The PDK used here is ASAP7 with modified .lib files: the timing, capacitance and power values were changed, while the .lef, .gds and wire RC files are unchanged. All results below are for the modified .lib, and differ from what the original PDK gives.

<file path="src/rtl/uart_lite_pkg.sv">
// Shared definitions for the UART lite receive path: controller state
// encoding and the defaults the receive blocks derive their parameters from.
package uart_lite_pkg;

    typedef enum logic [1:0] {
        ST_OFF    = 2'd0,
        ST_SETTLE = 2'd1,
        ST_RUN    = 2'd2,
        ST_BREAK  = 2'd3
    } rx_state_e;

    localparam int DEF_OVERSAMPLING = 16;
    localparam int DEF_DATA_BITS    = 8;
    localparam int DEF_FIFO_DEPTH   = 4;

    function automatic int maxOf(input int a, input int b);
        return (a > b) ? a : b;
    endfunction

endpackage

</file>
<file path="src/rtl/uart_rx_controller_if.sv">
// Signal bundle between the receive controller (master) and its surroundings:
// the character_recovery core on one side and the host register block on the other.
interface uart_rx_controller_if import uart_lite_pkg::*; #(
    parameter int DATA_BITS  = DEF_DATA_BITS,
    parameter int FIFO_DEPTH = DEF_FIFO_DEPTH
);
    localparam int LEVEL_W = $clog2(FIFO_DEPTH + 1);

    logic                 en_i;
    logic                 rx_i;
    logic [DATA_BITS-1:0] rec_char_i;
    logic                 rec_valid_i;
    logic                 rec_rst_o;
    logic [DATA_BITS-1:0] data_o;
    logic                 valid_o;
    logic                 ready_i;
    logic [LEVEL_W-1:0]   level_o;
    logic                 overrun_o;
    logic                 overrun_clr_i;
    logic                 break_o;

    modport master (
        input  en_i, rx_i, rec_char_i, rec_valid_i, ready_i, overrun_clr_i,
        output rec_rst_o, data_o, valid_o, level_o, overrun_o, break_o
    );

    modport slave (
        output en_i, rx_i, rec_char_i, rec_valid_i, ready_i, overrun_clr_i,
        input  rec_rst_o, data_o, valid_o, level_o, overrun_o, break_o
    );

endinterface

</file>
<file path="src/rtl/uart_rx_fifo.sv">
// Small synchronous FIFO for received characters; a push into a full FIFO
// is accepted only when a pop frees a slot on the same edge.
module uart_rx_fifo #(
    parameter int WIDTH = 8,
    parameter int DEPTH = 4,
    parameter int LVL_W = $clog2(DEPTH + 1)
) (
    input  logic             i_clk,
    input  logic             i_rstN,
    input  logic             i_push,
    input  logic [WIDTH-1:0] i_data,
    input  logic             i_pop,
    output logic [WIDTH-1:0] o_data,
    output logic             o_full,
    output logic             o_empty,
    output logic [LVL_W-1:0] o_level
);
    localparam int PTR_W = $clog2(DEPTH);

    logic [WIDTH-1:0] r_mem [DEPTH];
    logic [PTR_W-1:0] r_rdPtr;
    logic [PTR_W-1:0] r_wrPtr;
    logic [LVL_W-1:0] r_count;
    logic             w_doPush;
    logic             w_doPop;

    assign o_full   = (r_count == LVL_W'(DEPTH));
    assign o_empty  = (r_count == '0);
    assign o_level  = r_count;
    assign o_data   = r_mem[r_rdPtr];
    assign w_doPop  = i_pop && !o_empty;
    assign w_doPush = i_push && (!o_full || w_doPop);

    // Storage is cleared on reset so the head reads zero before the first push.
    always_ff @(posedge i_clk or negedge i_rstN) begin
        if (!i_rstN) begin
            for (int i = 0; i < DEPTH; i++) begin
                r_mem[i] <= '0;
            end
            r_rdPtr <= '0;
            r_wrPtr <= '0;
            r_count <= '0;
        end else begin
            if (w_doPush) begin
                r_mem[r_wrPtr] <= i_data;
                r_wrPtr        <= r_wrPtr + PTR_W'(1);
            end
            if (w_doPop) begin
                r_rdPtr <= r_rdPtr + PTR_W'(1);
            end
            r_count <= r_count + LVL_W'(w_doPush) - LVL_W'(w_doPop);
        end
    end

endmodule

</file>
<file path="src/rtl/uart_rx_controller.sv">
// Receive-side controller: sequences the character_recovery core through
// off/settle/run/break phases and buffers recovered characters for the host.
module uart_rx_controller import uart_lite_pkg::*; #(
    parameter int OVERSAMPLING = DEF_OVERSAMPLING,
    parameter int DATA_BITS    = DEF_DATA_BITS,
    parameter int FIFO_DEPTH   = DEF_FIFO_DEPTH,
    parameter int IDLE_CYCLES  = OVERSAMPLING,
    parameter int BREAK_CYCLES = OVERSAMPLING * (DATA_BITS + 2)
) (
    input  logic clk_i,
    input  logic rst_ni,
    uart_rx_controller_if.master bus
);
    localparam int                CNT_W     = $clog2(maxOf(IDLE_CYCLES, BREAK_CYCLES) + 1);
    localparam logic [CNT_W-1:0]  CNT_MAX   = '1;
    localparam logic [CNT_W-1:0]  IDLE_CNT  = CNT_W'(IDLE_CYCLES);
    localparam logic [CNT_W-1:0]  BREAK_CNT = CNT_W'(BREAK_CYCLES);

    rx_state_e        r_state;
    rx_state_e        w_nextState;
    logic [CNT_W-1:0] r_runCnt;
    logic [CNT_W-1:0] w_nextCnt;
    logic [CNT_W-1:0] w_cntInc;
    logic             r_overrun;
    logic             w_push;
    logic             w_pop;
    logic             w_full;
    logic             w_empty;
    logic             w_drop;

    assign w_cntInc = (r_runCnt == CNT_MAX) ? r_runCnt : r_runCnt + CNT_W'(1);

    always_ff @(posedge clk_i or negedge rst_ni) begin
        if (!rst_ni) begin
            r_state  <= ST_OFF;
            r_runCnt <= '0;
        end else begin
            r_state  <= w_nextState;
            r_runCnt <= w_nextCnt;
        end
    end

    // One counter serves both phases: high-run length in SETTLE, low-run length in RUN.
    always_comb begin
        w_nextState = r_state;
        w_nextCnt   = r_runCnt;
        if (!bus.en_i) begin
            w_nextState = ST_OFF;
            w_nextCnt   = '0;
        end else begin
            case (r_state)
                ST_OFF: begin
                    w_nextState = ST_SETTLE;
                    w_nextCnt   = '0;
                end
                ST_SETTLE: begin
                    if (!bus.rx_i) begin
                        w_nextCnt = '0;
                    end else if (w_cntInc == IDLE_CNT) begin
                        w_nextState = ST_RUN;
                        w_nextCnt   = '0;
                    end else begin
                        w_nextCnt = w_cntInc;
                    end
                end
                ST_RUN: begin
                    if (bus.rx_i) begin
                        w_nextCnt = '0;
                    end else if (w_cntInc == BREAK_CNT) begin
                        w_nextState = ST_BREAK;
                        w_nextCnt   = '0;
                    end else begin
                        w_nextCnt = w_cntInc;
                    end
                end
                ST_BREAK: begin
                    // The sample that ends the break already counts towards settling.
                    if (bus.rx_i) begin
                        w_nextState = ST_SETTLE;
                        w_nextCnt   = CNT_W'(1);
                    end
                end
                default: begin
                    w_nextState = ST_OFF;
                    w_nextCnt   = '0;
                end
            endcase
        end
    end

    assign bus.rec_rst_o = (r_state != ST_RUN);
    assign bus.break_o   = (r_state == ST_BREAK);

    assign w_push      = bus.rec_valid_i && (r_state == ST_RUN);
    assign w_pop       = bus.ready_i && !w_empty;
    assign w_drop      = w_push && w_full && !w_pop;
    assign bus.valid_o = !w_empty;

    uart_rx_fifo #(
        .WIDTH (DATA_BITS),
        .DEPTH (FIFO_DEPTH)
    ) u_fifo (
        .i_clk   (clk_i),
        .i_rstN  (rst_ni),
        .i_push  (w_push),
        .i_data  (bus.rec_char_i),
        .i_pop   (w_pop),
        .o_data  (bus.data_o),
        .o_full  (w_full),
        .o_empty (w_empty),
        .o_level (bus.level_o)
    );

    // A drop on the same edge as a clear request leaves the flag set.
    always_ff @(posedge clk_i or negedge rst_ni) begin
        if (!rst_ni) begin
            r_overrun <= 1'b0;
        end else if (w_drop) begin
            r_overrun <= 1'b1;
        end else if (bus.overrun_clr_i) begin
            r_overrun <= 1'b0;
        end
    end

    assign bus.overrun_o = r_overrun;

endmodule

</file>
<file path="src/flat_wrapper.sv">
// flat-port wrapper written by rule: the top's interface ports become plain ports
module uart_rx_controller_flat import uart_lite_pkg::*;
#(
    parameter int OVERSAMPLING = DEF_OVERSAMPLING,
    parameter int DATA_BITS    = DEF_DATA_BITS,
    parameter int FIFO_DEPTH   = DEF_FIFO_DEPTH,
    parameter int IDLE_CYCLES  = OVERSAMPLING,
    parameter int BREAK_CYCLES = OVERSAMPLING * (DATA_BITS + 2)
)
  (clk_i, rst_ni, bus_en_i, bus_rx_i, bus_rec_char_i, bus_rec_valid_i, bus_ready_i, bus_overrun_clr_i, bus_rec_rst_o, bus_data_o, bus_valid_o, bus_level_o, bus_overrun_o, bus_break_o);
  uart_rx_controller_if #(.DATA_BITS(DATA_BITS), .FIFO_DEPTH(FIFO_DEPTH)) bus_i ();
  input  logic clk_i;
  input  logic rst_ni;
  input wire logic [$bits(bus_i.en_i)-1:0] bus_en_i;
  input wire logic [$bits(bus_i.rx_i)-1:0] bus_rx_i;
  input wire logic [$bits(bus_i.rec_char_i)-1:0] bus_rec_char_i;
  input wire logic [$bits(bus_i.rec_valid_i)-1:0] bus_rec_valid_i;
  input wire logic [$bits(bus_i.ready_i)-1:0] bus_ready_i;
  input wire logic [$bits(bus_i.overrun_clr_i)-1:0] bus_overrun_clr_i;
  output wire logic [$bits(bus_i.rec_rst_o)-1:0] bus_rec_rst_o;
  output wire logic [$bits(bus_i.data_o)-1:0] bus_data_o;
  output wire logic [$bits(bus_i.valid_o)-1:0] bus_valid_o;
  output wire logic [$bits(bus_i.level_o)-1:0] bus_level_o;
  output wire logic [$bits(bus_i.overrun_o)-1:0] bus_overrun_o;
  output wire logic [$bits(bus_i.break_o)-1:0] bus_break_o;
  assign bus_i.en_i = bus_en_i;
  assign bus_i.rx_i = bus_rx_i;
  assign bus_i.rec_char_i = bus_rec_char_i;
  assign bus_i.rec_valid_i = bus_rec_valid_i;
  assign bus_i.ready_i = bus_ready_i;
  assign bus_i.overrun_clr_i = bus_overrun_clr_i;
  assign bus_rec_rst_o = bus_i.rec_rst_o;
  assign bus_data_o = bus_i.data_o;
  assign bus_valid_o = bus_i.valid_o;
  assign bus_level_o = bus_i.level_o;
  assign bus_overrun_o = bus_i.overrun_o;
  assign bus_break_o = bus_i.break_o;
  uart_rx_controller #(.OVERSAMPLING(OVERSAMPLING), .DATA_BITS(DATA_BITS), .FIFO_DEPTH(FIFO_DEPTH), .IDLE_CYCLES(IDLE_CYCLES), .BREAK_CYCLES(BREAK_CYCLES)) u_core (.clk_i(clk_i), .rst_ni(rst_ni), .bus(bus_i));
endmodule
</file>
<file path="config.mk">
export PLATFORM = asap7
export DESIGN_NAME = uart_rx_controller_flat
export DESIGN_NICKNAME = d
export VERILOG_FILES = /design/src/rtl/uart_lite_pkg.sv /design/src/rtl/uart_rx_controller_if.sv /design/src/rtl/uart_rx_fifo.sv /design/src/rtl/uart_rx_controller.sv /design/src/flat_wrapper.sv
export SDC_FILE = /design/constraint.sdc
export NUM_CORES = 1
export LEC_CHECK = 0
export ABC_CLOCK_PERIOD_IN_PS = 1660
export BUFFER_PORTS_ARGS = -buffer_cell BUFx2_ASAP7_75t_R
export CAP_MARGIN = 40
export CELL_PAD_IN_SITES_DETAIL_PLACEMENT = 0
export CELL_PAD_IN_SITES_GLOBAL_PLACEMENT = 1
export CORE_UTILIZATION = 23
export CORNER = WC
export CTS_CLUSTER_SIZE = 25
export DETAILED_ROUTE_END_ITERATION = 10
export PLACE_DENSITY_LB_ADDON = 0.12
export SYNTH_ARGS = -nofsm -noshare
export SYNTH_HDL_FRONTEND = slang
export SYNTH_SLANG_ARGS = --single-unit
export TNS_END_PERCENT = 1
export WC_NLDM_LIB_FILES = /design/modified/asap7sc7p5t_AO_RVT_SS_nldm_211120.lib /design/modified/asap7sc7p5t_INVBUF_RVT_SS_nldm_220122.lib /design/modified/asap7sc7p5t_OA_RVT_SS_nldm_211120.lib /design/modified/asap7sc7p5t_SIMPLE_RVT_SS_nldm_211120.lib /design/modified/asap7sc7p5t_SEQ_RVT_SS_nldm_220123.lib
</file>
<file path="constraint.sdc">
# times in ps, capacitances in fF
create_clock -name clk_i -period 1660 [get_ports clk_i]
set_clock_uncertainty 10 [all_clocks]
set_input_delay 83 -clock clk_i [delete_from_list [all_inputs] [get_ports clk_i]]
set_output_delay 83 -clock clk_i [all_outputs]
set_load 0.5 [all_outputs]
</file>
<file path="asap7_excerpts/config.mk">
# Some lines of asap7/config.mk
# The design's config.mk overrides what is set with ?=.
export DONT_USE_CELLS          = *x1p*_ASAP7* *xp*_ASAP7*
export DONT_USE_CELLS          += SDF* ICG*
export IO_PLACER_H             ?= M4
export IO_PLACER_V             ?= M5
export MIN_ROUTING_LAYER       ?= M2
export MIN_CLK_ROUTING_LAYER   ?= M4
export MAX_ROUTING_LAYER       ?= M7
</file>
<file path="asap7_excerpts/tech.lef">
# Some lines of asap7/lef/asap7_tech_1x_201209.lef
LAYER M1
  TYPE ROUTING ;
  DIRECTION VERTICAL ;
  PITCH 0.036 ;
  WIDTH 0.018 ;
END M1
LAYER M2
  TYPE ROUTING ;
  DIRECTION HORIZONTAL ;
  WIDTH 0.018 ;
  PITCH 0.045 0.036 ;
END M2
LAYER M3
  TYPE ROUTING ;
  DIRECTION VERTICAL ;
  PITCH 0.036 ;
  WIDTH 0.018 ;
END M3
LAYER M4
  TYPE ROUTING ;
  DIRECTION HORIZONTAL ;
  PITCH 0.048 ;
  WIDTH 0.024 ;
END M4
LAYER M5
  TYPE ROUTING ;
  DIRECTION VERTICAL ;
  PITCH 0.048 ;
  WIDTH 0.024 ;
END M5
LAYER M6
  TYPE ROUTING ;
  DIRECTION HORIZONTAL ;
  PITCH 0.064 ;
  WIDTH 0.032 ;
END M6
LAYER M7
  TYPE ROUTING ;
  DIRECTION VERTICAL ;
  PITCH 0.064 ;
  WIDTH 0.032 ;
  TYPE ROUTING ;
  DIRECTION VERTICAL ;
END M7
# Some lines of asap7/lef/asap7sc7p5t_28_R_1x_220121a.lef
SITE asap7sc7p5t
  CLASS CORE ;
  SIZE 0.054 BY 0.270 ;
END asap7sc7p5t
</file>
<file path="asap7_excerpts/setRC.tcl">
# Some lines of asap7/setRC.tcl
# Resistance in kohm and capacitance in fF, per um of wire. Final timing uses extracted values instead.
set_layer_rc -layer M2 -resistance 4.62311E-02 -capacitance 1.84542E-01
set_layer_rc -layer M3 -resistance 3.63251E-02 -capacitance 1.53955E-01
set_layer_rc -layer M4 -resistance 2.03083E-02 -capacitance 1.89434E-01
set_layer_rc -layer M5 -resistance 1.93005E-02 -capacitance 1.71593E-01
set_layer_rc -layer M6 -resistance 1.18619E-02 -capacitance 1.76146E-01
set_layer_rc -layer M7 -resistance 1.25311E-02 -capacitance 1.47030E-01
set_wire_rc -signal -resistance 3.23151E-02 -capacitance 1.73323E-01
set_wire_rc -clock -resistance 5.13971E-02 -capacitance 1.44549E-01
</file>
<file path="asap7_excerpts/modified/cells.lib">
/* modified .lib: these are not the original PDK's values */
/* An excerpt, not the whole library; the values are the modified ones that the flow read. Cells:
   for some kinds of gate, the type with the most instances after synthesis (run 1). It also covers
   part of the worst setup path after layout (run 1). Some of that path's arcs have their delay
   table, with only the index points near the path's slews and loads. Of an arc's conditions, only
   those that set its delay on the path are kept. The other tables are samples, cut to their first
   index points. Units and nominal conditions, the same in each file, are given once. Everything
   else is left out. */
/* /design/modified/asap7sc7p5t_AO_RVT_SS_nldm_211120.lib (modified) */
library (asap7sc7p5t_AO_RVT_SS_nldm_211120) {
  delay_model : table_lookup;
  capacitive_load_unit (1,ff);
  leakage_power_unit : "1pW";
  time_unit : "1ps";
  voltage_unit : "1V";
  input_threshold_pct_fall : 50;
  input_threshold_pct_rise : 50;
  nom_voltage : 0.63;
  output_threshold_pct_fall : 50;
  output_threshold_pct_rise : 50;
  slew_lower_threshold_pct_fall : 10;
  slew_lower_threshold_pct_rise : 10;
  slew_upper_threshold_pct_fall : 90;
  slew_upper_threshold_pct_rise : 90;
  lu_table_template (delay_template_7x7_x1) {
    variable_1 : input_net_transition;
    variable_2 : total_output_net_capacitance;
  }
  cell (AO21x1_ASAP7_75t_R) {
    area : 0.08748;
    leakage_power () {
      value : 1595.57;
    }
    pin (Y) {
      direction : output;
      function : "(A1 * A2) + (B)";
      max_capacitance : 46.08;
      timing () {
        related_pin : "B";
        timing_sense : positive_unate;
        timing_type : combinational;
        when : "(!A1 * A2)";
        cell_fall (delay_template_7x7_x1) {
          index_1 ("20, 40");
          index_2 ("0.72, 1.44");
          values ( \
            "34.2027, 38.7431", \
            "38.8153, 43.358" \
          );
        }
      }
    }
    pin (A1) {
      direction : input;
      capacitance : 0.529941;
      rise_capacitance : 0.529941;
      fall_capacitance : 0.522272;
    }
    pin (A2) {
      direction : input;
      capacitance : 0.5441;
      rise_capacitance : 0.543854;
      fall_capacitance : 0.5441;
    }
    pin (B) {
      direction : input;
      capacitance : 0.545015;
      rise_capacitance : 0.541101;
      fall_capacitance : 0.545015;
    }
  }
}
/* /design/modified/asap7sc7p5t_INVBUF_RVT_SS_nldm_220122.lib (modified) */
library (asap7sc7p5t_INVBUF_RVT_SS_nldm_211120) {
  lu_table_template (delay_template_7x7_x1) {
    variable_1 : input_net_transition;
    variable_2 : total_output_net_capacitance;
  }
  cell (BUFx2_ASAP7_75t_R) {
    area : 0.0729;
    leakage_power () {
      value : 1621.87;
    }
    pin (Y) {
      direction : output;
      function : "A";
      max_capacitance : 92.16;
      timing () {
        related_pin : "A";
        timing_sense : positive_unate;
        timing_type : combinational;
        cell_fall (delay_template_7x7_x1) {
          index_1 ("10, 20, 40");
          index_2 ("1.44, 2.88, 5.76");
          values ( \
            "36.9712, 42.8077, 52.7754", \
            "41.5276, 47.3848, 57.3391", \
            "50.3864, 56.2533, 66.168" \
          );
        }
      }
    }
    pin (A) {
      direction : input;
      capacitance : 0.440655;
      rise_capacitance : 0.440655;
      fall_capacitance : 0.440546;
    }
  }
  cell (BUFx3_ASAP7_75t_R) {
    area : 0.08748;
    pin (Y) {
      direction : output;
      function : "A";
      max_capacitance : 92.16;
      timing () {
        related_pin : "A";
        timing_sense : positive_unate;
        timing_type : combinational;
        cell_rise (delay_template_7x7_x1) {
          index_1 ("40, 80");
          index_2 ("23.04, 46.08");
          values ( \
            "103.036, 165.236", \
            "115.689, 177.869" \
          );
        }
      }
    }
    pin (A) {
      direction : input;
      capacitance : 0.511305;
      rise_capacitance : 0.511261;
      fall_capacitance : 0.511305;
    }
  }
  cell (INVx1_ASAP7_75t_R) {
    area : 0.04374;
    leakage_power () {
      value : 558.655;
    }
    pin (Y) {
      direction : output;
      function : "!A";
      max_capacitance : 46.08;
      timing () {
        related_pin : "A";
        timing_sense : negative_unate;
        timing_type : combinational;
        cell_rise (delay_template_7x7_x1) {
          index_1 ("5, 10, 20");
          index_2 ("0.72, 1.44");
          values ( \
            "11.1284, 16.3781", \
            "13.1102, 18.3961", \
            "17.0352, 22.4323" \
          );
        }
      }
    }
    pin (A) {
      direction : input;
      capacitance : 0.526677;
      rise_capacitance : 0.526677;
      fall_capacitance : 0.526082;
    }
  }
}
/* /design/modified/asap7sc7p5t_OA_RVT_SS_nldm_211120.lib (modified) */
library (asap7sc7p5t_OA_RVT_SS_nldm_211120) {
  lu_table_template (delay_template_7x7_x1) {
    variable_1 : input_net_transition;
    variable_2 : total_output_net_capacitance;
  }
  power_lut_template (power_template_7x7_x1) {
    variable_1 : input_transition_time;
    variable_2 : total_output_net_capacitance;
  }
  cell (OA211x2_ASAP7_75t_R) {
    area : 0.11664;
    pin (Y) {
      direction : output;
      function : "(A1 * B * C) + (A2 * B * C)";
      max_capacitance : 92.16;
      timing () {
        related_pin : "B";
        timing_sense : positive_unate;
        timing_type : combinational;
        when : "(A1 * A2 * C)";
        cell_fall (delay_template_7x7_x1) {
          index_1 ("10, 20, 40");
          index_2 ("1.44, 2.88");
          values ( \
            "66.3301, 73.9249", \
            "70.2372, 77.8289", \
            "78.807, 86.3936" \
          );
        }
      }
    }
    pin (A1) {
      direction : input;
      capacitance : 0.520396;
      rise_capacitance : 0.517562;
      fall_capacitance : 0.520396;
    }
    pin (A2) {
      direction : input;
      capacitance : 0.553613;
      rise_capacitance : 0.553613;
      fall_capacitance : 0.553096;
    }
    pin (B) {
      direction : input;
      capacitance : 0.419683;
      rise_capacitance : 0.419683;
      fall_capacitance : 0.413925;
    }
    pin (C) {
      direction : input;
      capacitance : 0.431429;
      rise_capacitance : 0.431429;
      fall_capacitance : 0.423509;
    }
  }
  cell (OA21x2_ASAP7_75t_R) {
    area : 0.10206;
    leakage_power () {
      value : 3169.51;
    }
    pin (Y) {
      direction : output;
      function : "(A1 * B) + (A2 * B)";
      max_capacitance : 92.16;
      internal_power () {
        related_pin : "B";
        when : "(!A1 * A2)";
        rise_power (power_template_7x7_x1) {
          index_1 ("5, 10");
          index_2 ("1.44, 2.88");
          values ( \
            "0.173444, 0.181063", \
            "0.171017, 0.178368" \
          );
        }
      }
    }
    pin (A1) {
      direction : input;
      capacitance : 0.589956;
      rise_capacitance : 0.584581;
      fall_capacitance : 0.589956;
    }
    pin (A2) {
      direction : input;
      capacitance : 0.624363;
      rise_capacitance : 0.624363;
      fall_capacitance : 0.623467;
    }
    pin (B) {
      direction : input;
      capacitance : 0.611349;
      rise_capacitance : 0.611349;
      fall_capacitance : 0.604379;
    }
  }
}
/* /design/modified/asap7sc7p5t_SIMPLE_RVT_SS_nldm_211120.lib (modified) */
library (asap7sc7p5t_SIMPLE_RVT_SS_nldm_211120) {
  lu_table_template (delay_template_7x7_x1) {
    variable_1 : input_net_transition;
    variable_2 : total_output_net_capacitance;
  }
  power_lut_template (power_template_7x7_x1) {
    variable_1 : input_transition_time;
    variable_2 : total_output_net_capacitance;
  }
  cell (AND3x1_ASAP7_75t_R) {
    area : 0.08748;
    leakage_power () {
      value : 2050.61;
    }
    pin (Y) {
      direction : output;
      function : "(A * B * C)";
      max_capacitance : 46.08;
      timing () {
        related_pin : "A";
        timing_sense : positive_unate;
        timing_type : combinational;
        cell_rise (delay_template_7x7_x1) {
          index_1 ("5, 10");
          index_2 ("0.72, 1.44");
          values ( \
            "31.0685, 36.7203", \
            "32.2412, 37.8597" \
          );
        }
      }
    }
    pin (A) {
      direction : input;
      capacitance : 0.663888;
      rise_capacitance : 0.661926;
      fall_capacitance : 0.663888;
    }
    pin (B) {
      direction : input;
      capacitance : 0.618471;
      rise_capacitance : 0.618471;
      fall_capacitance : 0.607401;
    }
    pin (C) {
      direction : input;
      capacitance : 0.617515;
      rise_capacitance : 0.617515;
      fall_capacitance : 0.604305;
    }
  }
  cell (FAx1_ASAP7_75t_R) {
    area : 0.20412;
    leakage_power () {
      value : 3017.77;
    }
    pin (CON) {
      direction : output;
      function : "(!A * !B) + (!A * !CI) + (!B * !CI)";
      max_capacitance : 46.08;
      timing () {
        related_pin : "A";
        timing_sense : negative_unate;
        timing_type : combinational;
        cell_rise (delay_template_7x7_x1) {
          index_1 ("5, 10");
          index_2 ("0.72, 1.44, 2.88");
          values ( \
            "33.9582, 44.8218, 66.3664", \
            "35.9418, 46.8386, 68.4348" \
          );
        }
      }
    }
    pin (SN) {
      direction : output;
      function : "(A * B * !CI) + (A * !B * CI) + (!A * B * CI) + (!A * !B * !CI)";
      max_capacitance : 46.08;
    }
    pin (A) {
      direction : input;
      capacitance : 2.11859;
      rise_capacitance : 2.11859;
      fall_capacitance : 2.11443;
    }
    pin (B) {
      direction : input;
      capacitance : 2.31811;
      rise_capacitance : 2.31683;
      fall_capacitance : 2.31811;
    }
    pin (CI) {
      direction : input;
      capacitance : 1.75909;
      rise_capacitance : 1.75329;
      fall_capacitance : 1.75909;
    }
  }
  cell (NAND2x1_ASAP7_75t_R) {
    area : 0.08748;
    leakage_power () {
      value : 754.726;
    }
    pin (Y) {
      direction : output;
      function : "(!A) + (!B)";
      max_capacitance : 46.08;
      timing () {
        related_pin : "B";
        timing_sense : negative_unate;
        timing_type : combinational;
        cell_fall (delay_template_7x7_x1) {
          index_1 ("80, 160, 320");
          index_2 ("0.72, 1.44, 2.88");
          values ( \
            "23.46, 30.6477, 42.0538", \
            "29.5078, 39.5531, 55.218", \
            "36.036, 49.731, 71.5096" \
          );
        }
      }
      internal_power () {
        related_pin : "B";
        rise_power (power_template_7x7_x1) {
          index_1 ("5, 10, 20");
          index_2 ("0.72, 1.44, 2.88");
          values ( \
            "0.239993, 0.247499, 0.25296", \
            "0.230136, 0.239535, 0.246045", \
            "0.222482, 0.227552, 0.237043" \
          );
        }
      }
    }
    pin (A) {
      direction : input;
      capacitance : 0.804662;
      rise_capacitance : 0.804662;
      fall_capacitance : 0.776405;
    }
    pin (B) {
      direction : input;
      capacitance : 0.804266;
      rise_capacitance : 0.804186;
      fall_capacitance : 0.804266;
    }
  }
  cell (NOR2x1_ASAP7_75t_R) {
    area : 0.08748;
    leakage_power () {
      value : 1311.95;
    }
    pin (Y) {
      direction : output;
      function : "(!A * !B)";
      max_capacitance : 46.08;
      timing () {
        related_pin : "A";
        timing_sense : negative_unate;
        timing_type : combinational;
        cell_rise (delay_template_7x7_x1) {
          index_1 ("5, 10");
          index_2 ("0.72, 1.44");
          values ( \
            "11.1558, 14.8758", \
            "12.4614, 16.2091" \
          );
        }
      }
    }
    pin (A) {
      direction : input;
      capacitance : 0.82738;
      rise_capacitance : 0.803521;
      fall_capacitance : 0.82738;
    }
    pin (B) {
      direction : input;
      capacitance : 0.840976;
      rise_capacitance : 0.840976;
      fall_capacitance : 0.839459;
    }
  }
  cell (OR4x1_ASAP7_75t_R) {
    area : 0.10206;
    leakage_power () {
      value : 1415.14;
    }
    pin (Y) {
      direction : output;
      function : "(A) + (B) + (C) + (D)";
      max_capacitance : 46.08;
      timing () {
        related_pin : "A";
        timing_sense : positive_unate;
        timing_type : combinational;
        cell_rise (delay_template_7x7_x1) {
          index_1 ("5, 10");
          index_2 ("0.72, 1.44");
          values ( \
            "28.2265, 35.3717", \
            "30.9704, 38.117" \
          );
        }
      }
    }
    pin (A) {
      direction : input;
      capacitance : 0.620467;
      rise_capacitance : 0.620467;
      fall_capacitance : 0.61731;
    }
    pin (B) {
      direction : input;
      capacitance : 0.571066;
      rise_capacitance : 0.563899;
      fall_capacitance : 0.571066;
    }
    pin (C) {
      direction : input;
      capacitance : 0.566555;
      rise_capacitance : 0.557701;
      fall_capacitance : 0.566555;
    }
    pin (D) {
      direction : input;
      capacitance : 0.58794;
      rise_capacitance : 0.577126;
      fall_capacitance : 0.58794;
    }
  }
  cell (TIEHIx1_ASAP7_75t_R) {
    area : 0.04374;
    leakage_power () {
      value : 1.03824;
    }
    pin (H) {
      direction : output;
      function : "1";
    }
  }
  cell (XNOR2x2_ASAP7_75t_R) {
    area : 0.16038;
    leakage_power () {
      value : 3542.36;
    }
    pin (Y) {
      direction : output;
      function : "(A * B) + (!A * !B)";
      max_capacitance : 92.16;
      timing () {
        related_pin : "A";
        timing_sense : positive_unate;
        timing_type : combinational;
        when : "B";
        cell_rise (delay_template_7x7_x1) {
          index_1 ("5, 10");
          index_2 ("1.44, 2.88, 5.76");
          values ( \
            "27.392, 32.4472, 41.1817", \
            "28.5288, 33.5858, 42.3212" \
          );
        }
      }
    }
    pin (A) {
      direction : input;
      capacitance : 0.893169;
      rise_capacitance : 0.892363;
      fall_capacitance : 0.893169;
    }
    pin (B) {
      direction : input;
      capacitance : 0.850203;
      rise_capacitance : 0.850203;
      fall_capacitance : 0.765912;
    }
  }
}
/* /design/modified/asap7sc7p5t_SEQ_RVT_SS_nldm_220123.lib (modified) */
library (asap7sc7p5t_SEQ_RVT_SS_nldm_220123) {
  lu_table_template (delay_template_7x7) {
    variable_1 : input_net_transition;
    variable_2 : total_output_net_capacitance;
  }
  power_lut_template (passive_power_template_7x1) {
    variable_1 : input_transition_time;
  }
  cell (DFFASRHQNx1_ASAP7_75t_R) {
    area : 0.37908;
    leakage_power () {
      value : 4685.14;
    }
    pin (QN) {
      direction : output;
      function : "IQN";
      max_capacitance : 46.08;
      timing () {
        related_pin : "CLK";
        timing_sense : non_unate;
        timing_type : rising_edge;
        cell_rise (delay_template_7x7) {
          index_1 ("20, 40, 80");
          index_2 ("1.44, 2.88");
          values ( \
            "131.013, 150.829", \
            "141.189, 161", \
            "157.211, 177.026" \
          );
        }
      }
    }
    pin (CLK) {
      direction : input;
      capacitance : 0.420963;
      rise_capacitance : 0.420963;
      fall_capacitance : 0.420394;
      internal_power () {
        when : "(!D * !RESETN * !SETN * !QN)";
        rise_power (passive_power_template_7x1) {
          index_1 ("5, 10, 20");
          values ( \
            "0.320525, 0.318151, 0.314391" \
          );
        }
      }
    }
    pin (D) {
      direction : input;
      capacitance : 0.511977;
      rise_capacitance : 0.511977;
      fall_capacitance : 0.506042;
    }
    pin (RESETN) {
      direction : input;
      capacitance : 0.682904;
      rise_capacitance : 0.682904;
      fall_capacitance : 0.680034;
    }
    pin (SETN) {
      direction : input;
      capacitance : 0.995618;
      rise_capacitance : 0.995618;
      fall_capacitance : 0.995123;
    }
    ff (IQN,IQNN) {
      clear : "!SETN";
      clocked_on : "CLK";
      next_state : "!D";
      preset : "!RESETN";
    }
  }
}
</file>
(results with the modified .lib)
# The excerpt's cells in the synthesized netlist (run 1)

Cells by type:

| library cell                  | number | area of all instances (um^2) |
|---|---|---|
| DFFASRHQNx1                   | 50     | 18.954 |
| NAND2x1                       | 45     | 3.937 |
| OA21x2                        | 36     | 3.674 |
| INVx1                         | 36     | 1.575 |
| AO21x1                        | 23     | 2.012 |
| NOR2x1                        | 15     | 1.312 |
| OA211x2                       | 12     | 1.400 |
| XNOR2x2                       | 6      | 0.962 |
| OR4x1                         | 6      | 0.612 |
| BUFx2                         | 6      | 0.437 |
| AND3x1                        | 5      | 0.437 |
| BUFx3                         | 4      | 0.350 |
| FAx1                          | 1      | 0.204 |
| TIEHIx1                       | 1      | 0.044 |
| types not in the excerpt (19) | 39     | 4.578 |
| total                         | 285    | 40.489 |

# Cell delays on the worst setup path of the routed design (run 1)

With extracted wires. A load is pins plus wire; the timer also models wire resistance, so a delay can differ from the table's value at that load.

Kind: reg-to-output
Clock arrival at the launching flip-flop: 108.6 ps

Arcs:

| library cell | pins      | edges        | wire delay to the input (ps) | input transition (ps) | load capacitance (fF) | cell delay (ps) |
|---|---|---|---|---|---|---|
| DFFASRHQNx1  | CLK to QN | rise to rise | 0.0                          | 52.8                  | 2.22                  | 156.9 |
| BUFx3        | A to Y    | rise to rise | 0.1                          | 78.3                  | 25.85                 | 119.5 |
| NAND2x1      | B to Y    | rise to fall | 3.9                          | 172.8                 | 0.47                  | 26.4 |
| OA211x2      | B to Y    | fall to fall | 0.0                          | 37.4                  | 0.59                  | 73.2 |
| AO21x1       | B to Y    | fall to fall | 0.0                          | 25.6                  | 1.19                  | 38.3 |
| BUFx2        | A to Y    | fall to fall | 0.3                          | 19.9                  | 0.80                  | 38.9 |

Arrival time: 566.4 ps
Required time: 1567.0 ps
Path slack: 1000.6 ps

(results with the modified .lib)
==> results of run 1 <==
==> stage by stage <==
stage | setup slack [ps] | area, sq um | total power, mW | utilization [%]
floorplan | 1060 | 42.6 | 0.0759 | -
global placement | 1013 | 46.2 | 0.0849 | 27.0
detailed placement | 1016 | 46.2 | 0.0850 | 27.0
CTS | 989 | 48.0 | 0.100 | 28.0
global route | 969 | 48.0 | 0.103 | 28.0
finish | 1001 | 48.0 | 0.0985 | 28.0
==> area by class of cell <==
type                    count  area [sq um]  share of cell area (%)
multi-input cells         179          17.9                    37.2
well taps                  96          2.80                    5.83
repair buffers             50          3.76                    7.83
clock inverters             1        0.0729                   0.152
flip-flops and latches     50          19.0                    39.5
clock buffers               7         0.700                    1.46
tie cells                  50          2.19                    4.55
inverters                  37          1.68                    3.49
==> cells in the final DEF (no fill, tap or decap), drive strengths merged, types with 5 or more instances in the layout <==
| cell type | netlist | final |
|---|---|---|
| AND3 | 5 | 5 |
| AO21 | 24 | 24 |
| BUF | 18 | 57 |
| DFFASRHQN | 50 | 50 |
| INV | 37 | 38 |
| NAND2 | 45 | 45 |
| NOR2 | 15 | 15 |
| OA21 | 36 | 36 |
| OA211 | 12 | 12 |
| OAI21 | 7 | 7 |
| OR3 | 5 | 5 |
| OR4 | 9 | 9 |
| TIEHI | 1 | 50 |
| XNOR2 | 6 | 6 |
==> worst paths after layout <==
path	start	to	slack, ps	cells past startpoint
setup / recovery	u_core.u_fifo.r_rdPtr[0]	bus_data_o[7]	1001	5
hold / removal	bus_overrun_clr_i	u_core.bus.overrun_o	12	4
setup reg to reg	u_core.r_state[0]	u_core.u_fifo.r_mem[11]	1006	6
hold reg to reg	u_core.bus.overrun_o	u_core.bus.overrun_o	124	2
max in group asynchronous	rst_ni	u_core.u_fifo.r_mem[22]	1549	3
min in group asynchronous	rst_ni	u_core.u_fifo.r_mem[28]	15	3
==> sequential cells by signal, summed over array words and instances (netlist names) <==
name,count
u_core.u_fifo.r_wrPtr,2
u_core.u_fifo.r_rdPtr,2
u_core.u_fifo.r_mem,32
u_core.bus.overrun_o,1
u_core.r_state,2
u_core.u_fifo.o_level,3
u_core.r_runCnt,8
==> metal layers <==
layer | up-vias | GRT usage, % | wire length, um
M1 | 1056 | - | -
M2 | 1616 | 10.4 | 361
M3 | 66 | 8.24 | 376
M4 | 22 | 1.49 | 38
M5 | 0 | 1.41 | 22
M6 | 0 | 0 | 0
M7 | - | 0 | 0
==> what timing repair did <==
action                                  in CTS  in global routing
endpoints found under the hold margin       48                  1
hold buffers                                13                  1
endpoints found under the setup margin       0                  0
==> worst max-delay path, delay by kind of cell (launching register included) <==
kind            cells  cell delay (ps)
compound gates      2              112
buf+inv             2              158
flops               1              157
simple gates        1               26
==> logic make-up (layout without fill, tap and decap cells) <==
family | count (synthesis) | after routing | synth area share [%]
flops | 50 | 50 | 46.8
buf+inv | 55 | 95 | 8.89
fa+ha+maj | 1 | 1 | 0.504
simple gates | 87 | 87 | 19.5
xor+xnor | 7 | 7 | 2.77
other cells | 1 | 50 | 0.108
compound gates | 84 | 84 | 21.4
==> where the power goes <==
part | leakage, nW | total, mW | switching (mW) | internal [mW]
Sequential | 150 | 0.0437 | 0.00300 | 0.0406
Combinational | 305 | 0.0397 | 0.0146 | 0.0248
Clock | 10.4 | 0.0150 | 0.00891 | 0.00607
Total | 465 | 0.0985 | 0.0265 | 0.0715
==> impl_metrics.yaml, run 1 <==
status:
  status: "finished, final reports clean"
clocking:
  htreeDepth: 2
  cts_setup_buffers: 0
  clk_latency_ps: 109
  clk_pin_slew_ps: 53
  cts_buffer_depth: 2
  cts_tree: "done"
  root_buffer: "BUFx4"
  cts_buffers: 5
  cts.sinks: 50
  cts.repair.resized: 0
hold_path:
  worstHoldPathType: "input port to flip-flop"
routing:
  drc: 0
  firstDrtPassIters: 2
  detail_route.wl_per_cell_um: 1.70
  antenna_left: 0
  avgViaCountPerCell: 5.87
  drtIter0Drc: 65
  dr_total_vias: 2760
  wl_um: 799
synthesis:
  synth_area_leaders: "DFFASRHQNx1 47%, NAND2x1 9.7%, OA21x2 9.1%"
  synth_common_cells: "50 x DFFASRHQNx1, 45 x NAND2x1, 36 x INVx1, 36 x OA21x2, 23 x AO21x1"
  synth_area_leader_cell: "DFFASRHQNx1"
  syn_area_sq_um: 40.5
  avgSynthCellArea_sq_um: 0.142
  synth_top_flop_cell: "DFFASRHQNx1"
  syn_inst: 285
  synthArstFlopShare_pct: 100
  synth.ff_latch_count: 50
  yosysTopAreaCellShare_pct: 46.8
  yosysWarnings: 1
  seq_area_frac_synth_pct: 46.8
  yosysUniqueCellTypes: 33
  post-synth-top-count-cell: "DFFASRHQNx1"
sta:
  slew_headroom_pct: 37.4
  rsz0062_at_grt: "false"
  period_needed_ps: 659
  hold_viol: 0
  min_period_over_period_pct: 39.7
  max_freq_mhz: 1520
  timing.hold.ws_ps: 12.3
  finalSetupViolations: 0
  drv_slew: 0
  setup_tns_ps: 0
  worst_pin_slew_ps: 200
floorplan:
  die_h_um: 15.3
  pin_count: 30
  die-area_sq_um: 233
  die_x_um: 15.3
  row_count: 48
  initial_utilization_pct: 23.6
  core_sq_um: 171
final_layout:
  final_cells: 470
  fillers: 826
  nets: 389
  drive_gt1_share_pct: 33.4
  num_antenna_cells: 0
  area_growth_pct: 18.7
grt:
  grt_pass1_vias: 2536
  grt_pass1_wl_mm: 1.27
  grt_use_total_pct: 4.39
  grt_max_degree: 34
  grt_overflow_total: 0
place:
  finalWeightedCongestion: 0.518
  place_inst: 448
  dpl.hpwl_um: 526
  io_buffer_count: 29
critical_path:
  crit_slowest_cell: "DFFASRHQNx1"
  cp.required_ps: 1567
  crit_type: "flip-flop to primary output"
  startpoint_type: "flip-flop"
  crit_fanout: 32
  critPathMaxStageDelay_ps: 157
  crit_path_cell_trace: "BUFx3 -> NAND2x1 -> OA211x2 -> AO21x1 -> BUFx2"
  critPathCaptureType: "primary output"
  crit_arrival_ps: 566
power:
  peakVddDrop_v: 0.000441
  p_leak_nw: 465
  p_per_area_mw_per_mm2: 2050
run:
  maxCapViolCount: 0
No activity file was read; power rests on OpenSTA's default activity.
==> inputs of run 2 (changes only) <==
--- a/config.mk
+++ b/config.mk
@@ -5,7 +5,8 @@
 export SDC_FILE = /design/constraint.sdc
 export NUM_CORES = 1
 export LEC_CHECK = 0
-export ABC_CLOCK_PERIOD_IN_PS = 1660
+export ABC_AREA = 1
+export ABC_CLOCK_PERIOD_IN_PS = 545
 export BUFFER_PORTS_ARGS = -buffer_cell BUFx2_ASAP7_75t_R
 export CAP_MARGIN = 40
 export CELL_PAD_IN_SITES_DETAIL_PLACEMENT = 0
==> constraint.sdc (replaced) <==
# times in ps, capacitances in fF
create_clock -name clk_i -period 545 [get_ports clk_i]
set_clock_uncertainty 10 [all_clocks]
set_input_delay 27.25 -clock clk_i [delete_from_list [all_inputs] [get_ports clk_i]]
set_output_delay 27.25 -clock clk_i [all_outputs]
set_load 0.5 [all_outputs]
(results with the modified .lib)
==> impl_metrics.yaml, run 2 <==
clocking:
  root_buffer: "BUFx4"
  clk_latency_ps: 110
  cts_tree: "done"
  cts_buffer_depth: 2
  htreeDepth: 2
  cts.sinks: 50
  clk_pin_slew_ps: 60
  cts_buffers: 5
critical_path:
  critPathCaptureType: "primary output"
  startpoint_type: "flip-flop"
  crit_fanout: 15
  r2r_slack_ps: 46
  crit_arrival_ps: 489
  crit_top_cell: "BUFx6f"
  crit_path_cell_trace: "BUFx6f -> BUFx6f -> NAND2x1 -> AO21x1 -> BUFx2"
  crit_family: "flip-flops"
  crit_buf_inv: 3
  crit_type: "flip-flop to primary output"
  crit_slowest_cell: "DFFASRHQNx1"
  cp.required_ps: 508
  critPathMaxStageDelay_ps: 175
sta:
  slew_headroom_pct: 50.9
  period_needed_ps: 526
  worst_pin_slew_ps: 157
  timing.hold.ws_ps: 6.27
  hold_viol: 0
  finalSetupViolations: 0
  drv_slew: 0
  rsz0062_at_grt: "true"
  setup_tns_ps: 0
  min_period_over_period_pct: 96.5
  max_freq_mhz: 1900
synthesis:
  post-synth-top-count-cell: "NOR2x1"
  avgSynthCellArea_sq_um: 0.141
  yosysTopAreaCellShare_pct: 43.3
  synth_top_flop_cell: "DFFASRHQNx1"
  syn_inst: 310
  syn_area_sq_um: 43.8
  synth_area_leader_cell: "DFFASRHQNx1"
  synthArstFlopShare_pct: 100
  synth.ff_latch_count: 50
  yosysWarnings: 1
  seq_area_frac_synth_pct: 43.3
  synth_area_leaders: "DFFASRHQNx1 43%, NOR2x1 13%, AO21x1 7.2%"
  yosysUniqueCellTypes: 30
  synth_common_cells: "67 x NOR2x1, 50 x DFFASRHQNx1, 36 x AO21x1"
power:
  p_leak_nw: 501
  peakVddDrop_v: 0.00200
  p_per_area_mw_per_mm2: 10100
  finalPower_mw: 0.563
routing:
  drc: 0
  dr_total_vias: 3009
  antenna_left: 0
  drtIter0Drc: 42
  wl_um: 938
  detail_route.wl_per_cell_um: 1.71
  firstDrtPassIters: 3
  avgViaCountPerCell: 5.47
final_layout:
  layout_common_cells: "79 x BUFx2, 67 x NOR2x1, 50 x DFFASRHQNx1, 50 x TIEHIx1, 36 x AO21x1"
  top_register: "u_core.u_fifo.r_mem"
  area_growth_pct: 26.9
  drive_gt1_share_pct: 33.6
  num_antenna_cells: 0
  largest_reg_flops: 32
  fin_area_sq_um: 55.6
  final_common_cell: "BUFx2"
  nets: 465
grt:
  grt_use_total_pct: 4.92
  grt_pass1_vias: 2982
  grt_overflow_total: 0
  grt_pass1_wl_mm: 1.52
  grt_max_degree: 23
place:
  finalWeightedCongestion: 0.541
  io_buffer_count: 29
  post_dp_cell_area_sq_um: 50.5
  dpl.hpwl_um: 615
floorplan:
  pin_count: 30
  die_x_um: 15.8
  core_sq_um: 186
  row_count: 50
  die-area_sq_um: 250
  die_h_um: 15.8
  initial_utilization_pct: 23.6
run:
  maxCapViolCount: 0
hold_path:
  worstHoldPathType: "input port to flip-flop"
status:
  status: "finished, final reports clean"
run 2: through the flow:
stage	worst slack, ps	util [%]	cells
after floorplan	26.8	-	359
after global placement	46.1	27.2	487
after detailed placement	45.0	27.2	487
after CTS	8.88	29.7	547
after global routing	-10.0	29.9	550
final	19.2	29.9	550
run 2: worst paths after layout:
kind,startpoint,endpoint,cells after the start
setup / recovery,u_core.u_fifo.r_rdPtr[1],bus_data_o[1],5
hold / removal,bus_en_i,u_core.r_runCnt[0],5
setup reg to reg,u_core.r_state[1],u_core.u_fifo.o_level[1],8
hold reg to reg,u_core.r_runCnt[3],u_core.r_runCnt[3],3
max in group asynchronous,rst_ni,u_core.u_fifo.r_mem[15],7
min in group asynchronous,rst_ni,u_core.u_fifo.r_mem[8],6
run 2: layout make-up:
| class | instances | area (sq um) |
|---|---|---|
| fill | 915 | 130 |
| multi-input combinational | 209 | 21.5 |
| sequential | 50 | 19.0 |
| timing repair buffer | 96 | 7.42 |
| tap | 100 | 2.92 |
| tie | 50 | 2.19 |
| inverter | 37 | 1.76 |
| clock buffer | 6 | 0.627 |
| clock inverter | 2 | 0.204 |
run 2: report_power, final:
group	switching, mW	internal, mW
sequential	0.0310	0.206
combinational	0.112	0.166
clock	0.0296	0.0184
run 2: per-layer routing:
| metal | routed length [um] | global-route usage, % |
|---|---|---|
| M7 | 0 | 0 |
| M5 | 17 | 1.11 |
| M3 | 459 | 9.76 |
| M6 | 0 | 0 |
| M4 | 43 | 1.59 |
| M2 | 417 | 11.5 |
run 2: cells by family (layout without fill, tap and decap cells):
kind of cell | count (synthesis) | count (layout) | synth area share (%)
adder cells (fa/ha/maj) | 1 | 1 | 0.466
flip-flops | 50 | 50 | 43.3
other | 1 | 50 | 0.0998
AND/OR/NAND/NOR | 110 | 110 | 24.3
AO/OA/AOI/OAI | 92 | 92 | 22.1
XOR/XNOR | 6 | 6 | 2.20
buffers and inverters | 50 | 141 | 7.55
run 2: worst min-delay path, stage by stage:
cell and delay (ps):
BUFx2 28, BUFx2 43, BUFx2 46, AOI22x1 17
AOI21x1 12
run 2: repair_timing:
action                                 4_1_cts  5_1_grt
hold buffers                                52        0
setup endpoints to repair                    7        8
setup buffers                                0        3
endpoints found under the hold margin       83        0
==> inputs of run 3 (changes only) <==
--- a/config.mk
+++ b/config.mk
@@ -16,6 +16,7 @@
 export CTS_CLUSTER_SIZE = 25
 export DETAILED_ROUTE_END_ITERATION = 10
 export PLACE_DENSITY_LB_ADDON = 0.12
+export REMOVE_ABC_BUFFERS = 1
 export SYNTH_ARGS = -nofsm -noshare
 export SYNTH_HDL_FRONTEND = slang
 export SYNTH_SLANG_ARGS = --single-unit
(results with the modified .lib)
==> impl_metrics.yaml, run 3 (same netlist as run 2, synthesis figures left out) <==
status:
  status: "finished, final reports clean"
critical_path:
  critPathMaxStageDelay_ps: 172
  crit_slowest_cell: "DFFASRHQNx1"
  setup.worst_path.end: "bus_data_o[6]"
  r2r_start: "u_core.r_state[0]"
  crit_top_cell: "AO21x1"
  cp.required_ps: 508
  startpoint: "u_core.u_fifo.r_rdPtr[1]"
  crit_arrival_ps: 485
  crit_type: "flip-flop to primary output"
  r2r_slack_ps: 37
  reg2regPathDepth: 6
  crit_fanout: 16
  critPathCaptureType: "primary output"
  crit_path_cell_trace: "BUFx6f -> AO21x1 -> AOI21x1 -> AO21x1 -> BUFx2"
  startpoint_type: "flip-flop"
  r2r-end: "u_core.r_runCnt[4]"
place:
  dpl.hpwl_um: 624
  dpl_worst_slack_ps: 39.3
  finalWeightedCongestion: 0.517
  place_inst: 486
  io_buffer_count: 29
floorplan:
  die_x_um: 15.8
  initial_utilization_pct: 23.6
  die-area_sq_um: 250
  core_sq_um: 186
  die_h_um: 15.8
  pin_count: 30
  row_count: 50
sta:
  slew_headroom_pct: 50.0
  finalSetupViolations: 0
  timing.hold.ws_ps: 1.75
  worst_slack_ps: 23.2
  setup_tns_ps: 0
  worst_pin_slew_ps: 160
  period_needed_ps: 522
  min_period_over_period_pct: 95.7
  drv_slew: 0
  max_freq_mhz: 1920
  rsz0062_at_grt: "true"
  hold_viol: 0
routing:
  detail_route.wl_per_cell_um: 1.67
  drc: 0
  wl_um: 915
  avgViaCountPerCell: 5.47
  antenna_left: 0
  firstDrtPassIters: 3
  dr_total_vias: 2999
  drtIter0Drc: 39
final_layout:
  final_util_pct: 29.8
  final_cells: 548
  drive_gt1_share_pct: 33.3
  final_common_cell: "BUFx2"
  num_antenna_cells: 0
  top_register: "u_core.u_fifo.r_mem"
  layout_common_cells: "76 x BUFx2, 67 x NOR2x1, 50 x DFFASRHQNx1, 50 x TIEHIx1, 36 x AO21x1"
  nets: 464
  largest_reg_flops: 32
  area_growth_pct: 26.3
grt:
  grt_max_degree: 30
  grt_pass1_wl_mm: 1.47
  grt_pass1_vias: 2922
  grt_use_total_pct: 4.75
  grt_overflow_total: 0
power:
  p_leak_nw: 497
  p_per_area_mw_per_mm2: 10100
  p_int_mw: 0.389
  p_sw_share_pct: 30.6
  p_seq_share_pct: 42.1
  clkPwrFrac_pct: 7.9
  p_switching_mw: 0.172
  p_comb_share_pct: 49.9
  peakVddDrop_v: 0.00197
clocking:
  cts.sinks: 50
  htreeDepth: 2
  cts_buffer_depth: 2
  clk_latency_ps: 111
  cts_buffers: 5
  root_buffer: "BUFx4"
  cts_tree: "done"
  clk_pin_slew_ps: 56
hold_path:
  worstHoldPathType: "input port to async pin"
run:
  maxCapViolCount: 0
-- run 3: per-stage QoR --
step | power [mW] | instance area, sq um
CTS | 0.559 | 54.7
global route | 0.585 | 55.3
finish | 0.561 | 55.3
global placement | 0.504 | 50.4
floorplan | 0.451 | 44.4
detailed placement | 0.503 | 50.4
-- run 3: worst max-delay path, delay by kind of cell (launching register included) --
| kind | cells | cell delay (ps) |
|---|---|---|
| compound gates | 3 | 95 |
| buf+inv | 2 | 107 |
| flops | 1 | 172 |
-- run 3: worst min path at each step --
stage / endpoint / slack, ps / cells past startpoint
2_1_floorplan: u_core.bus.overrun_o / -24 / 0
3_3_place_gp: u_core.u_fifo.r_mem[19] / 44 / 1
3_5_place_dp: u_core.u_fifo.r_mem[19] / 43 / 1
4_1_cts: u_core.u_fifo.r_mem[19] / 0.1 / 5
5_1_grt: u_core.u_fifo.r_mem[19] / 2 / 5
6_report: u_core.u_fifo.r_mem[19] / 2 / 5
-- run 3: final cells by class --
cell class | instances | area (sq um)
fillers | 919 | 131
multi-input cells | 209 | 21.5
flip-flops and latches | 50 | 19.0
repair buffers | 95 | 7.32
well taps | 100 | 2.92
tie cells | 50 | 2.19
inverters | 37 | 1.76
clock buffers | 5 | 0.510
clock inverters | 2 | 0.190
-- run 3: power by group through the flow --
stage | Sequential [mW] | Clock (mW) | Combinational, mW
finish | 0.236 | 0.0445 | 0.280
global route | 0.239 | 0.0491 | 0.297
CTS | 0.236 | 0.0466 | 0.276
detailed placement | 0.240 | 0 | 0.263
global placement | 0.240 | 0 | 0.263
floorplan | 0.248 | 0 | 0.203
-- run 3: what timing repair did --
action,CTS,global route
endpoints found under the hold margin,76,0
setup buffers,0,6
hold buffers,49,0
setup endpoints to repair,3,8
-- run 3: routing by layer --
metal  global-route usage (%)  wire length [um]
M2                       10.3               382
M3                       10.1               462
M4                       1.18                40
M5                       1.52                30
M6                          0                 0
M7                          0                 0
